File: src/rtl/mfcc_frame_buffer.sv
// mfcc_frame_buffer: ping-pong frame buffer turning the mfcc coefficient stream into valid/ready frames; ports: mfcc_in/mfcc_valid/num_mfcc_coeffs in, out_data/out_valid/out_ready/out_last stream, frame_count/drop_count/overflow/cfg_err status
module mfcc_frame_buffer #(
  parameter int COEF_W = 32,
  parameter int MAX_COEFFS = 16,
  parameter int DROP_W = 8
) (
  input  logic              clk,
  input  logic              rst,
  input  logic [COEF_W-1:0] mfcc_in,
  input  logic              mfcc_valid,
  input  logic [7:0]        num_mfcc_coeffs,
  output logic [COEF_W-1:0] out_data,
  output logic              out_valid,
  input  logic              out_ready,
  output logic              out_last,
  output logic [15:0]       frame_count,
  output logic [DROP_W-1:0] drop_count,
  output logic              overflow,
  output logic              cfg_err
);
  localparam int LW = $clog2(MAX_COEFFS + 1);
  localparam int AW = $clog2(MAX_COEFFS);
  typedef enum logic {IDLE, STREAM} state_t;
  logic [COEF_W-1:0] mem [2][MAX_COEFFS];
  logic [LW-1:0] len [2];
  logic [LW-1:0] cur_n, n_in, n;
  logic [1:0] full, full_nxt;
  logic [AW-1:0] wr_cnt, rd_cnt;
  logic wr_bank, rd_bank, rd_bank_nxt, dropping;
  logic start, bad_len, drop, last_wr, wr_done, xfer, rd_done;
  state_t state, state_nxt;
  assign bad_len = num_mfcc_coeffs == 8'd0 || num_mfcc_coeffs > 8'(MAX_COEFFS);
  assign n_in = num_mfcc_coeffs == 8'd0 ? LW'(1) :
                num_mfcc_coeffs > 8'(MAX_COEFFS) ? LW'(MAX_COEFFS) : num_mfcc_coeffs[LW-1:0];
  assign start = mfcc_valid && wr_cnt == '0;
  // drop decision uses the full flag before the edge, so a bank freed this cycle still drops
  assign drop = start ? full[wr_bank] : dropping;
  assign n = start ? n_in : cur_n;
  assign last_wr = mfcc_valid && LW'(wr_cnt) == n - LW'(1);
  assign wr_done = last_wr && !drop;
  assign out_valid = state == STREAM;
  assign out_data = out_valid ? mem[rd_bank][rd_cnt] : '0;
  assign out_last = out_valid && LW'(rd_cnt) == len[rd_bank] - LW'(1);
  assign xfer = out_valid && out_ready;
  assign rd_done = xfer && out_last;
  // next state looks at post-edge full flags so a just-completed frame streams next cycle
  always_comb begin
    full_nxt = full;
    if (wr_done) full_nxt[wr_bank] = 1'b1;
    if (rd_done) full_nxt[rd_bank] = 1'b0;
    rd_bank_nxt = rd_bank ^ rd_done;
    state_nxt = full_nxt[rd_bank_nxt] ? STREAM : IDLE;
  end
  always_ff @(posedge clk) begin
    if (rst) begin
      state <= IDLE;
      full <= '0;
      wr_bank <= 1'b0;
      rd_bank <= 1'b0;
      wr_cnt <= '0;
      rd_cnt <= '0;
      dropping <= 1'b0;
      cur_n <= '0;
      len <= '{default: '0};
      frame_count <= '0;
      drop_count <= '0;
      overflow <= 1'b0;
      cfg_err <= 1'b0;
    end else begin
      state <= state_nxt;
      full <= full_nxt;
      rd_bank <= rd_bank_nxt;
      if (xfer) rd_cnt <= rd_done ? '0 : rd_cnt + 1'b1;
      if (rd_done) frame_count <= frame_count + 1'b1;
      if (start) begin
        cur_n <= n_in;
        dropping <= full[wr_bank];
        if (bad_len) cfg_err <= 1'b1;
        if (!full[wr_bank]) len[wr_bank] <= n_in;
        if (full[wr_bank]) overflow <= 1'b1;
        if (full[wr_bank] && !(&drop_count)) drop_count <= drop_count + 1'b1;
      end
      if (mfcc_valid) wr_cnt <= last_wr ? '0 : wr_cnt + 1'b1;
      if (wr_done) wr_bank <= ~wr_bank;
    end
  end
  always_ff @(posedge clk) if (!rst && mfcc_valid && !drop) mem[wr_bank][wr_cnt] <= mfcc_in;
endmodule

File: config.mk
export PLATFORM = asap7
export DESIGN_NAME = mfcc_frame_buffer
export DESIGN_NICKNAME = d
export VERILOG_FILES = /design/src/rtl/mfcc_frame_buffer.sv
export SDC_FILE = /design/constraint.sdc
export NUM_CORES = 1
export LEC_CHECK = 0
export BUFFER_PORTS_ARGS = -buffer_cell BUFx4_ASAP7_75t_R
export CELL_PAD_IN_SITES_DETAIL_PLACEMENT = 1
export CELL_PAD_IN_SITES_GLOBAL_PLACEMENT = 1
export CORE_MARGIN = 1
export CORE_UTILIZATION = 46
export CORNER = WC
export CTS_CLUSTER_DIAMETER = 15
export DETAILED_ROUTE_END_ITERATION = 8
export PLACE_DENSITY_LB_ADDON = 0.1
export SLEW_MARGIN = 20
export SYNTH_ARGS = -nofsm -noshare
export SYNTH_HDL_FRONTEND = slang
export SYNTH_SLANG_ARGS = --single-unit
File: constraint.sdc
# times in ps, capacitances in fF
create_clock -name clk -period 530 [get_ports clk]
set_input_delay 26.5 -clock clk [delete_from_list [all_inputs] [get_ports clk]]
set_output_delay 26.5 -clock clk [all_outputs]
set_load 10 [all_outputs]
==> results of run 1 <==
==> final timing paths <==
check                                  to  slack [ps]
min                   len[7]$_SDFFE_PP0P_          19
max reg2reg  frame_count[11]$_SDFFE_PP0P_        -123
max                          out_data[18]        -196
min reg2reg           len[8]$_SDFFE_PP0P_          87
==> per-layer routing <==
metal / vias to the layer above / global-route usage, % / share of wire [%]
M2: 31611 / 33.9 / 40
M4: 236 / 2.18 / 9.3
M5: 4 / 1.73 / 1.9
M1: 20089 / - / -
M3: 2836 / 28.1 / 49
M7: - / 0 / 0
M6: 0 / 0 / 0.036
==> sequential cells by signal, summed over array words and instances, names as in the netlist, 2 cells and up <==
| signal | count |
|---|---|
| cur_n | 5 |
| wr_cnt | 4 |
| drop_count | 8 |
| mem | 1024 |
| frame_count | 16 |
| len | 10 |
| rd_cnt | 4 |
| full | 2 |
==> through the flow <==
step,hold slack [ps],cell area [um2]
global placement,79.3,780
floorplan,38.5,774
CTS,3.14,853
detailed placement,80.1,780
finish,18.6,880
global route,4.64,880
==> power by group <==
| part | leakage (nW) | internal [mW] | switching [mW] |
|---|---|---|---|
| Clock | 586 | 0.828 | 0.693 |
| Combinational | 10400 | 0.270 | 0.170 |
| Sequential | 3540 | 2.08 | 0.106 |
| Total | 14500 | 3.18 | 0.970 |
==> layout make-up <==
cell class / instances / share of cell area (%)
well taps: 368 / 1.22
clock buffers: 106 / 3.05
flip-flops and latches: 1079 / 35.8
multi-input cells: 3707 / 43.2
clock inverters: 11 / 0.108
repair buffers: 867 / 13.9
inverters: 538 / 2.71
==> synth_stat cells, types with 2 or more instances <==
library cell | n | area share [%]
AND2x2 | 62 | 0.74
AND3x1 | 93 | 1.1
AND4x1 | 11 | 0.15
AND4x2 | 3 | 0.048
AO21x1 | 1058 | 13
AO221x1 | 4 | 0.079
AOI211x1 | 7 | 0.17
AOI21x1 | 11 | 0.17
BUFx12f | 18 | 0.64
BUFx2 | 395 | 3.9
BUFx3 | 67 | 0.80
BUFx4f | 10 | 0.16
BUFx6f | 58 | 1.1
DFFHQNx1 | 1079 | 43
INVx1 | 536 | 3.2
INVx2 | 2 | 0.016
NAND2x1 | 513 | 6.1
NAND3x1 | 2 | 0.044
NOR2x1 | 1037 | 12
NOR3x1 | 3 | 0.065
OA211x2 | 513 | 8.1
OA21x2 | 169 | 2.3
OAI21x1 | 12 | 0.19
OR2x2 | 23 | 0.27
OR3x1 | 16 | 0.19
OR4x1 | 133 | 1.8
OR5x1 | 3 | 0.048
XNOR2x2 | 17 | 0.37
==> repair_timing <==
item                                   4_1_cts  5_1_grt
hold buffers                                95        0
endpoints found under the hold margin     1053        0
gates resized for setup                    592      328
setup endpoints to repair                 1053     1078
cloned                                      50       58
pin swaps                                   44       44
setup buffers                               50       59
==> worst max-delay path: cells and delay by family (launching register included) <==
kind / cells / cell delay (ps)
AOI/OAI and AO/OA: 4 / 193
buffers and inverters: 4 / 164
DFF: 1 / 104
and+or+nand+nor: 2 / 73
==> logic make-up after synthesis <==
logic type	count (synthesis)
AND/OR/NAND/NOR	1906
AO/OA/AOI/OAI	1780
buffers and inverters	1086
flip-flops	1079
XOR/XNOR	18
==> cells in the final DEF, fill, tap and decap left out, types with 169 or more instances in the layout <==
master | netlist | final
DFFHQNx1 | 1079 | 1074
AO21x1 | 1058 | 1058
INVx1 | 536 | 531
NOR2x1 | 1037 | 519
NOR2x2 | 1 | 519
OA211x2 | 513 | 513
NAND2x1 | 513 | 511
BUFx6f | 58 | 235
BUFx2 | 395 | 233
BUFx12f | 18 | 187
OA21x2 | 169 | 169
==> flow_metrics.tcl, run 1 <==
set metrics [dict create \
    violations "negative setup slack" \
    worst-setup-path-type "reg -> out" \
    grt_pass1_vias 47624 \
    via_count 54776 \
    grt_start_max_net_pins 65 \
    grt_pass1_wl_mm 29.3 \
    hold_viol_final 0 \
    cp-startpoint "rd_cnt[0]$_SDFFE_PP0P_" \
    m2Wirelength_mm 8.79 \
    ctsLongestPathBuffers 3 \
    gr-total-overflow 0 \
    p_per_area_nw_per_um2 4730 \
    maxCapViolCount 0 \
    clk_pin_slew_worst_paths_ps 22 \
    fp.dieArea_um2 1760 \
    drt_iter0_markers 1193 \
    synth-simple-area-share_pct 23.1 \
    root_buffer "BUFx8" \
    final_nets 6304 \
    num_antenna_cells 0 \
    cts.sinks 1079 \
    synth_comb_area_leader "compound AO/OA/AOI/OAI gates" \
    pin_count 104 \
    rsz0062_at_grt "true" \
    dp_cells 6252 \
    hp-class "in -> reg" \
    finalPower_mw 4.17 \
    post_drt_wl_per_cell_um 3.29 \
    skew_ps 14.5 \
    post-route-util_pct 55.6 \
    gp_congestion 0.567 \
    synth_area_um2 735 \
    area_growth_pct 19.7 \
    hold_depth 6 \
    async_reset_ff_share_pct 0 \
    ys.flop_type "DFFHQNx1" \
    drc 0 \
    cp_cell_sequence "BUFx12f, BUFx10, BUFx6f, NAND2x1, OA211x2, OA21x2, OR4x1, OA211x2, OA21x2, BUFx6f" \
    dp_hpwl_mm 12.9 \
    crit_fanout 11 \
    drt_wl_total_mm 22.0 \
    start_kind "register" \
    ir_worst_vdd_mv 2.32 \
    grt_usage_pct 13.6 \
    n_fill_cell 10479 \
    yosys_warnings 1 \
    row_count 147 \
    multi_input_area_um2 381 \
    synth.avg_cell_area_um2 0.125 \
    die_w_um 42.0 \
    crit_path_end_kind "output port" \
    seq_area_frac_synth_pct 42.8 \
    period_minus_slack_ps 726 \
    routed_via_density 8.20 \
    status "finished with violations" \
    min_period_over_period_pct 137 \
    setup_ws_ps -196 \
    ant_nets 0 \
    max_slew.worst_pin.slew_ps 224 \
    fp.dieH_um 42.0 \
    insertion_delay_ps 149 \
    arrival_ps 700 \
    cts_made_buffers 67 \
    cp.required_ps 503 \
    crit_path_max_incr_delay_ps 104 \
    final_cells 6676 \
    fmax_ghz 1.38 \
    synth_compound_area_share_pct 23.8 \
    syn_nets 5913 \
    drive_gt1_share_pct 36.9 \
    synth-xor-area-share_pct 0.395 \
    coreArea_um2 1580 \
    timing.slew.headroom_pct 30.0 \
    yosys.area_share.adder_pct 0 \
    synth_cell_types 42 \
    pre_cts_slack_ps -85.9 \
    slew_violations 0 \
    numPortBuffers 103 \
    r2r-start "rd_bank$_SDFF_PP0_" \
    tns_ps -29941 \
    cts_tree "built" \
    crit_slowest_cell "DFFHQNx3" \
    cts_htree_levels 3 \
    reg2regPathDepth 12 \
    hold_start "num_mfcc_coeffs[7]" \
    seqCellArea_um2 315 \
    ys_ff_latch 1079 \
    m3_wirelength_mm 10.7 \
    syn_inst 5869 \
    initial_core_util_pct 46.4 \
    finalSetupViolCount 1037 \
    first_pass_iters 4 \
    wl_m4_mm 2.05 \
    leakagePower_nw 14500 \
]
Power figures use the tool's default switching activity.
==> run 2, diff against run 1 <==
--- a/config.mk
+++ b/config.mk
@@ -13,7 +13,8 @@
 export CORNER = WC
 export CTS_CLUSTER_DIAMETER = 15
 export DETAILED_ROUTE_END_ITERATION = 8
-export PLACE_DENSITY_LB_ADDON = 0.1
+export PLACE_DENSITY_LB_ADDON = 0.12
+export SETUP_SLACK_MARGIN = 40.0
 export SLEW_MARGIN = 20
 export SYNTH_ARGS = -nofsm -noshare
 export SYNTH_HDL_FRONTEND = slang
==> run 2 against run 1 <==
- the run still ends with negative setup slack unresolved
- count of clock-buffer cells in the layout is 7 lower
- total power is 0.61% lower
- highest routed layer unchanged
- combinational power shrank 3%
- global-route usage decreased by 0.39 points
- via count is 2.3% lower
- critical path depth is 1 lower
==> flow_metrics.tcl, run 2 (same netlist as run 1, synthesis figures left out) <==
set metrics [dict create \
    routed_via_density 8.06 \
    grt_start_max_net_pins 48 \
    drc 0 \
    status "finished with violations" \
    ir_worst_vdd_mv 2.59 \
    post_drt_wl_per_cell_um 3.10 \
    p_per_area_nw_per_um2 4730 \
    timing.slew.headroom_pct 21.1 \
    gp_congestion 0.575 \
    grt_pass1_wl_mm 28.8 \
    crit_fanout 25 \
    mostFrequentLayoutCells "DFFHQNx1 (1074), AO21x1 (1058), NOR2x2 (614), INVx1 (531), OA211x2 (513)" \
    area_growth_pct 19.0 \
    pin_count 104 \
    max_slew.worst_pin.slew_ps 252 \
    hold_viol_final 0 \
    grt_usage_pct 13.2 \
    final_area_um2 875 \
    crit_path_end_kind "output port" \
    seqCellArea_um2 315 \
    numPortBuffers 103 \
    regMostFlops "mem" \
    largest_reg_flops 1024 \
    final_nets 6266 \
    setup_ws_ps -216 \
    worst-setup-path-type "reg -> out" \
    gr-total-overflow 0 \
    arrival_ps 719 \
    drt_iter0_markers 1132 \
    ant_nets 0 \
    via_count 53529 \
    maxCapViolCount 0 \
    insertion_delay_ps 161 \
    start_kind "register" \
    final_common_cell "DFFHQNx1" \
    cts_htree_levels 2 \
    row_count 147 \
    largestRegisters "mem (1024), frame_count (16), len (10)" \
    cts_tree "built" \
    final_cells 6640 \
    dp_hpwl_mm 12.9 \
    post-route-util_pct 55.3 \
    pre_cts_slack_ps -65.3 \
    post_dp_cell_area_um2 796 \
    cp.required_ps 503 \
    cts_made_buffers 61 \
    coreArea_um2 1580 \
    period_minus_slack_ps 746 \
    n_fill_cell 10293 \
    holdWs_ps 15.7 \
    finalSetupViolCount 1028 \
    multi_input_area_um2 386 \
    drt_wl_total_mm 20.6 \
    min_period_over_period_pct 141 \
    slew_violations 0 \
    cts.sinks 1079 \
    num_antenna_cells 0 \
    fp.dieArea_um2 1760 \
    grt_pass1_vias 47552 \
    ctsLongestPathBuffers 3 \
    leakagePower_nw 14100 \
    die_w_um 42.0 \
    skew_ps 16.9 \
    rsz0062_at_grt "true" \
    clk_pin_slew_worst_paths_ps 25 \
    fmax_ghz 1.34 \
    first_pass_iters 4 \
    violations "negative setup slack" \
    fp.dieH_um 42.0 \
    drive_gt1_share_pct 38.1 \
    dp_cells 6307 \
    hp-class "in -> reg" \
    initial_core_util_pct 46.4 \
    root_buffer "BUFx8" \
]
[run 2: worst paths after layout]
check | from | endpoint | slack, ps | cells after the start
worst max-delay path | rd_cnt[0]$_SDFFE_PP0P_ | out_data[16] | -216 | 9
worst min-delay path | out_ready | rd_cnt[1]$_SDFFE_PP0P_ | 16 | 6
worst max register to register | rd_bank$_SDFF_PP0_ | out_valid$_SDFF_PP0_ | -123 | 13
worst min register to register | len[8]$_SDFFE_PP0P_ | len[8]$_SDFFE_PP0P_ | 83 | 1
[run 2: final cells by class]
cell class	instances	area share, %
Multi-Input combinational cell	3707	44.1
Inverter	538	2.73
Clock inverter	14	0.137
Tap cell	368	1.23
Sequential cell	1079	36.0
Timing Repair inverter	1	0.0133
Clock buffer	99	2.99
Timing Repair Buffer	834	12.9
[run 2: what timing repair did]
item / in CTS / in global routing
hold endpoints to repair: 1057 / 0
gates resized for setup: 354 / 305
pin swaps: 20 / 37
setup buffers: 34 / 24
setup endpoints to repair: 1087 / 1091
gates cloned: 31 / 32
hold buffers: 99 / 0
[run 2: worst max-delay path, stage by stage, from the launching register on]
cell,delay [ps]
DFFHQNx3,114
BUFx6f,42
BUFx10,47
BUFx6f,52
OA211x2,50
OA21x2,38
OR4x1,57
AND3x1,31
OA21x2,39
BUFx4,56
[run 2: power by group]
| group | leakage (nW) | internal [mW] | switching (mW) |
|---|---|---|---|
| combinational | 9980 | 0.264 | 0.166 |
| clock | 577 | 0.823 | 0.690 |
| sequential | 3540 | 2.08 | 0.104 |
[run 2: layer usage]
| layer | global-route usage [%] | up-vias | wire [um] |
|---|---|---|---|
| M1 | - | 20016 | - |
| M6 | 0 | 0 | 3 |
| M4 | 1.66 | 214 | 1700 |
| M7 | 0 | - | 0 |
| M5 | 1.58 | 2 | 309 |
| M3 | 27.8 | 2495 | 10200 |
| M2 | 32.9 | 30802 | 8390 |
[run 2: stage by stage]
step	power [mW]	TNS (ps)
after floorplan	2.60	-10094
after global placement	2.64	-22482
after detailed placement	2.65	-30305
after CTS	4.14	-33075
after global routing	4.23	-54294
final	4.14	-37891
==> run 3, diff against run 2 <==
--- a/config.mk
+++ b/config.mk
@@ -5,11 +5,11 @@
 export SDC_FILE = /design/constraint.sdc
 export NUM_CORES = 1
 export LEC_CHECK = 0
-export BUFFER_PORTS_ARGS = -buffer_cell BUFx4_ASAP7_75t_R
+export BUFFER_PORTS_ARGS = -buffer_cell BUFx2_ASAP7_75t_R
 export CELL_PAD_IN_SITES_DETAIL_PLACEMENT = 1
 export CELL_PAD_IN_SITES_GLOBAL_PLACEMENT = 1
 export CORE_MARGIN = 1
-export CORE_UTILIZATION = 46
+export CORE_UTILIZATION = 25
 export CORNER = WC
 export CTS_CLUSTER_DIAMETER = 15
 export DETAILED_ROUTE_END_ITERATION = 8
==> run 3 against run 2 <==
- the run still ends with negative setup slack unresolved
- sequential cell count is the same
- setup slack improved by 27 ps
- total power increased by 12%
- non-clock buffer count grew 66
- final cell count rose by 4.6%
- first-iteration DRC count fell by 14%
- utilization is 24 points lower
- critical endpoint is now out_data[1]
==> flow_metrics.tcl, run 3 (same netlist as run 1, synthesis figures left out) <==
set metrics [dict create \
    grt_pass1_wl_mm 31.4 \
    crit_fanout 19 \
    cp_cell_sequence "BUFx12f, BUFx6f, OA211x2, OA21x2, OR4x1, AND3x2, OA21x2, BUFx6f" \
    status "finished with violations" \
    area_growth_pct 23.2 \
    pin_count 104 \
    cts.sinks 1079 \
    min_period_over_period_pct 136 \
    regMostFlops "mem" \
    m2Wirelength_mm 11.2 \
    clk_pin_slew_worst_paths_ps 22 \
    post_drt_wl_per_cell_um 3.41 \
    holdWs_ps 19.4 \
    ant_nets 0 \
    first_pass_iters 4 \
    worstReg2RegEnd "frame_count[11]$_SDFFE_PP0P_" \
    crit_path_max_incr_delay_ps 125 \
    drt_iter0_markers 968 \
    grt_pass1_vias 47189 \
    drt_wl_total_mm 23.7 \
    swShare_pct 21.7 \
    hp-class "in -> reg" \
    power_frac_comb_pct 9.4 \
    gp_congestion 0.540 \
    num_antenna_cells 0 \
    pwr-share-clk_pct 43.5 \
    final_cells 6948 \
    fmax_ghz 1.39 \
    maxCapViolCount 0 \
    power_frac_seq_pct 47.0 \
    pre_cts_slack_ps -87.7 \
    violations "negative setup slack" \
    coreArea_um2 2920 \
    numPortBuffers 103 \
    initial_core_util_pct 25.1 \
    fp.dieArea_um2 3160 \
    maxUsedRoutingLayer "M5" \
    max_slew.worst_pin.slew_ps 235 \
    timing.slew.headroom_pct 26.6 \
    p_int_mw 3.63 \
    leakagePower_nw 15000 \
    tns_ps -47402 \
    cts_made_buffers 71 \
    insertion_delay_ps 142 \
    cts_tree "built" \
    endpoint "out_data[1]" \
    slew_violations 0 \
    reg2regPathDepth 12 \
    drive_gt1_share_pct 39.0 \
    ff2ff_setup_slack_ps -135 \
    largest_reg_flops 1024 \
    skew_ps 18.8 \
    final_common_cell "DFFHQNx1" \
    p_per_area_nw_per_um2 5130 \
    grt_start_max_net_pins 61 \
    ctsLongestPathBuffers 3 \
    largestRegisters "mem (1024), frame_count (16), len (10)" \
    final_nets 6340 \
    grt_usage_pct 8.28 \
    cp-startpoint "rd_bank$_SDFF_PP0_" \
    row_count 200 \
    root_buffer "BUFx16f" \
    hold_viol_final 0 \
    arrival_ps 692 \
    crit_path_end_kind "output port" \
    m3_wirelength_mm 11.2 \
    post-route-util_pct 31.0 \
    worst-setup-path-type "reg -> out" \
    setup_ws_ps -189 \
    cp.required_ps 503 \
    gr-total-overflow 0 \
    r2r-start "rd_bank$_SDFF_PP0_" \
    routed_via_density 7.62 \
    cts_htree_levels 3 \
    ir_worst_vdd_mv 3.67 \
    period_minus_slack_ps 719 \
    crit_slowest_cell "DFFHQNx3" \
    wl_m4_um 837 \
    start_kind "register" \
    die_w_um 56.2 \
    drc 0 \
    dp_hpwl_mm 15.3 \
    fp.dieH_um 56.2 \
    via_count 52961 \
    rsz0062_at_grt "true" \
    switching_power_mw 1.01 \
    finalSetupViolCount 1076 \
    mostFrequentLayoutCells "DFFHQNx1 (1074), AO21x1 (1058), NOR2x2 (618), INVx1 (530), OA211x2 (513)" \
    dp_cells 6620 \
]
run 3: cell types whose count changed in the layout (fill, tap and decap cells not counted), sizes merged:
| cell | previous run | this run |
|---|---|---|
| AND5 | 2 | 3 |
| BUF | 933 | 1011 |
| AND2 | 64 | 62 |
| CKINVDC | 0 | 3 |
| AND4 | 15 | 14 |
| INV | 553 | 548 |
run 3: power groups by stage:
stage / clock network (mW) / registers [mW] / logic, mW
final: 2.02 / 2.19 / 0.439
after global routing: 2.11 / 2.19 / 0.465
after CTS: 2.06 / 2.18 / 0.424
after detailed placement: 0 / 2.24 / 0.409
after global placement: 0 / 2.24 / 0.408
after floorplan: 0 / 2.23 / 0.366
run 3: stage by stage:
stage	instance area [um2]	power, mW
after floorplan	794	2.60
after global placement	807	2.65
after detailed placement	807	2.65
after CTS	868	4.66
after global routing	906	4.77
final	906	4.65
run 3: area by class of cell:
class,count,area (um2)
Inverter,538,23.9
Multi-Input combinational cell,3705,386
Sequential cell,1079,315
Tap cell,602,17.6
Fill cell,15126,2020
Clock buffer,111,38.4
Clock inverter,12,1.60
Timing Repair inverter,1,0.350
Timing Repair Buffer,900,123
run 3: layer usage:
layer / track usage, % / vias up
M5: 1.14 / 0
M3: 16.6 / 1419
M4: 1.04 / 190
M2: 21.4 / 31189
M1: - / 20163
M7: 0 / -
M6: 0 / 0
run 3: critical path: cells and delay by family (launching register included):
family | cells | cell delay [ps]
flip-flops | 1 | 125
AO/OA/AOI/OAI | 3 | 170
AND/OR/NAND/NOR | 2 | 95
buffers and inverters | 3 | 131
run 3: what timing repair did:
item / CTS / global route
cloned: 11 / 43
hold buffers: 87 / 3
setup buffers: 10 / 49
resized for setup: 285 / 490
pin swaps: 28 / 46
endpoints found under the setup margin: 1087 / 1087
hold endpoints to repair: 1037 / 15
run 3: how the worst min path moves through the flow:
stage | start | end | slack [ps] | depth (start not counted)
2_1_floorplan | mfcc_in[6] | mem[0][38]$_DFFE_PP_ | 39 | 1
3_3_place_gp | cfg_err$_SDFFE_PP0P_ | cfg_err$_SDFFE_PP0P_ | 81 | 1
3_5_place_dp | cfg_err$_SDFFE_PP0P_ | cfg_err$_SDFFE_PP0P_ | 81 | 1
6_report | mfcc_in[7] | mem[1][71]$_DFFE_PP_ | 19 | 3
5_1_grt | mfcc_in[7] | mem[1][71]$_DFFE_PP_ | 10 | 3
4_1_cts | num_mfcc_coeffs[1] | len[6]$_SDFFE_PP0P_ | 0.6 | 6
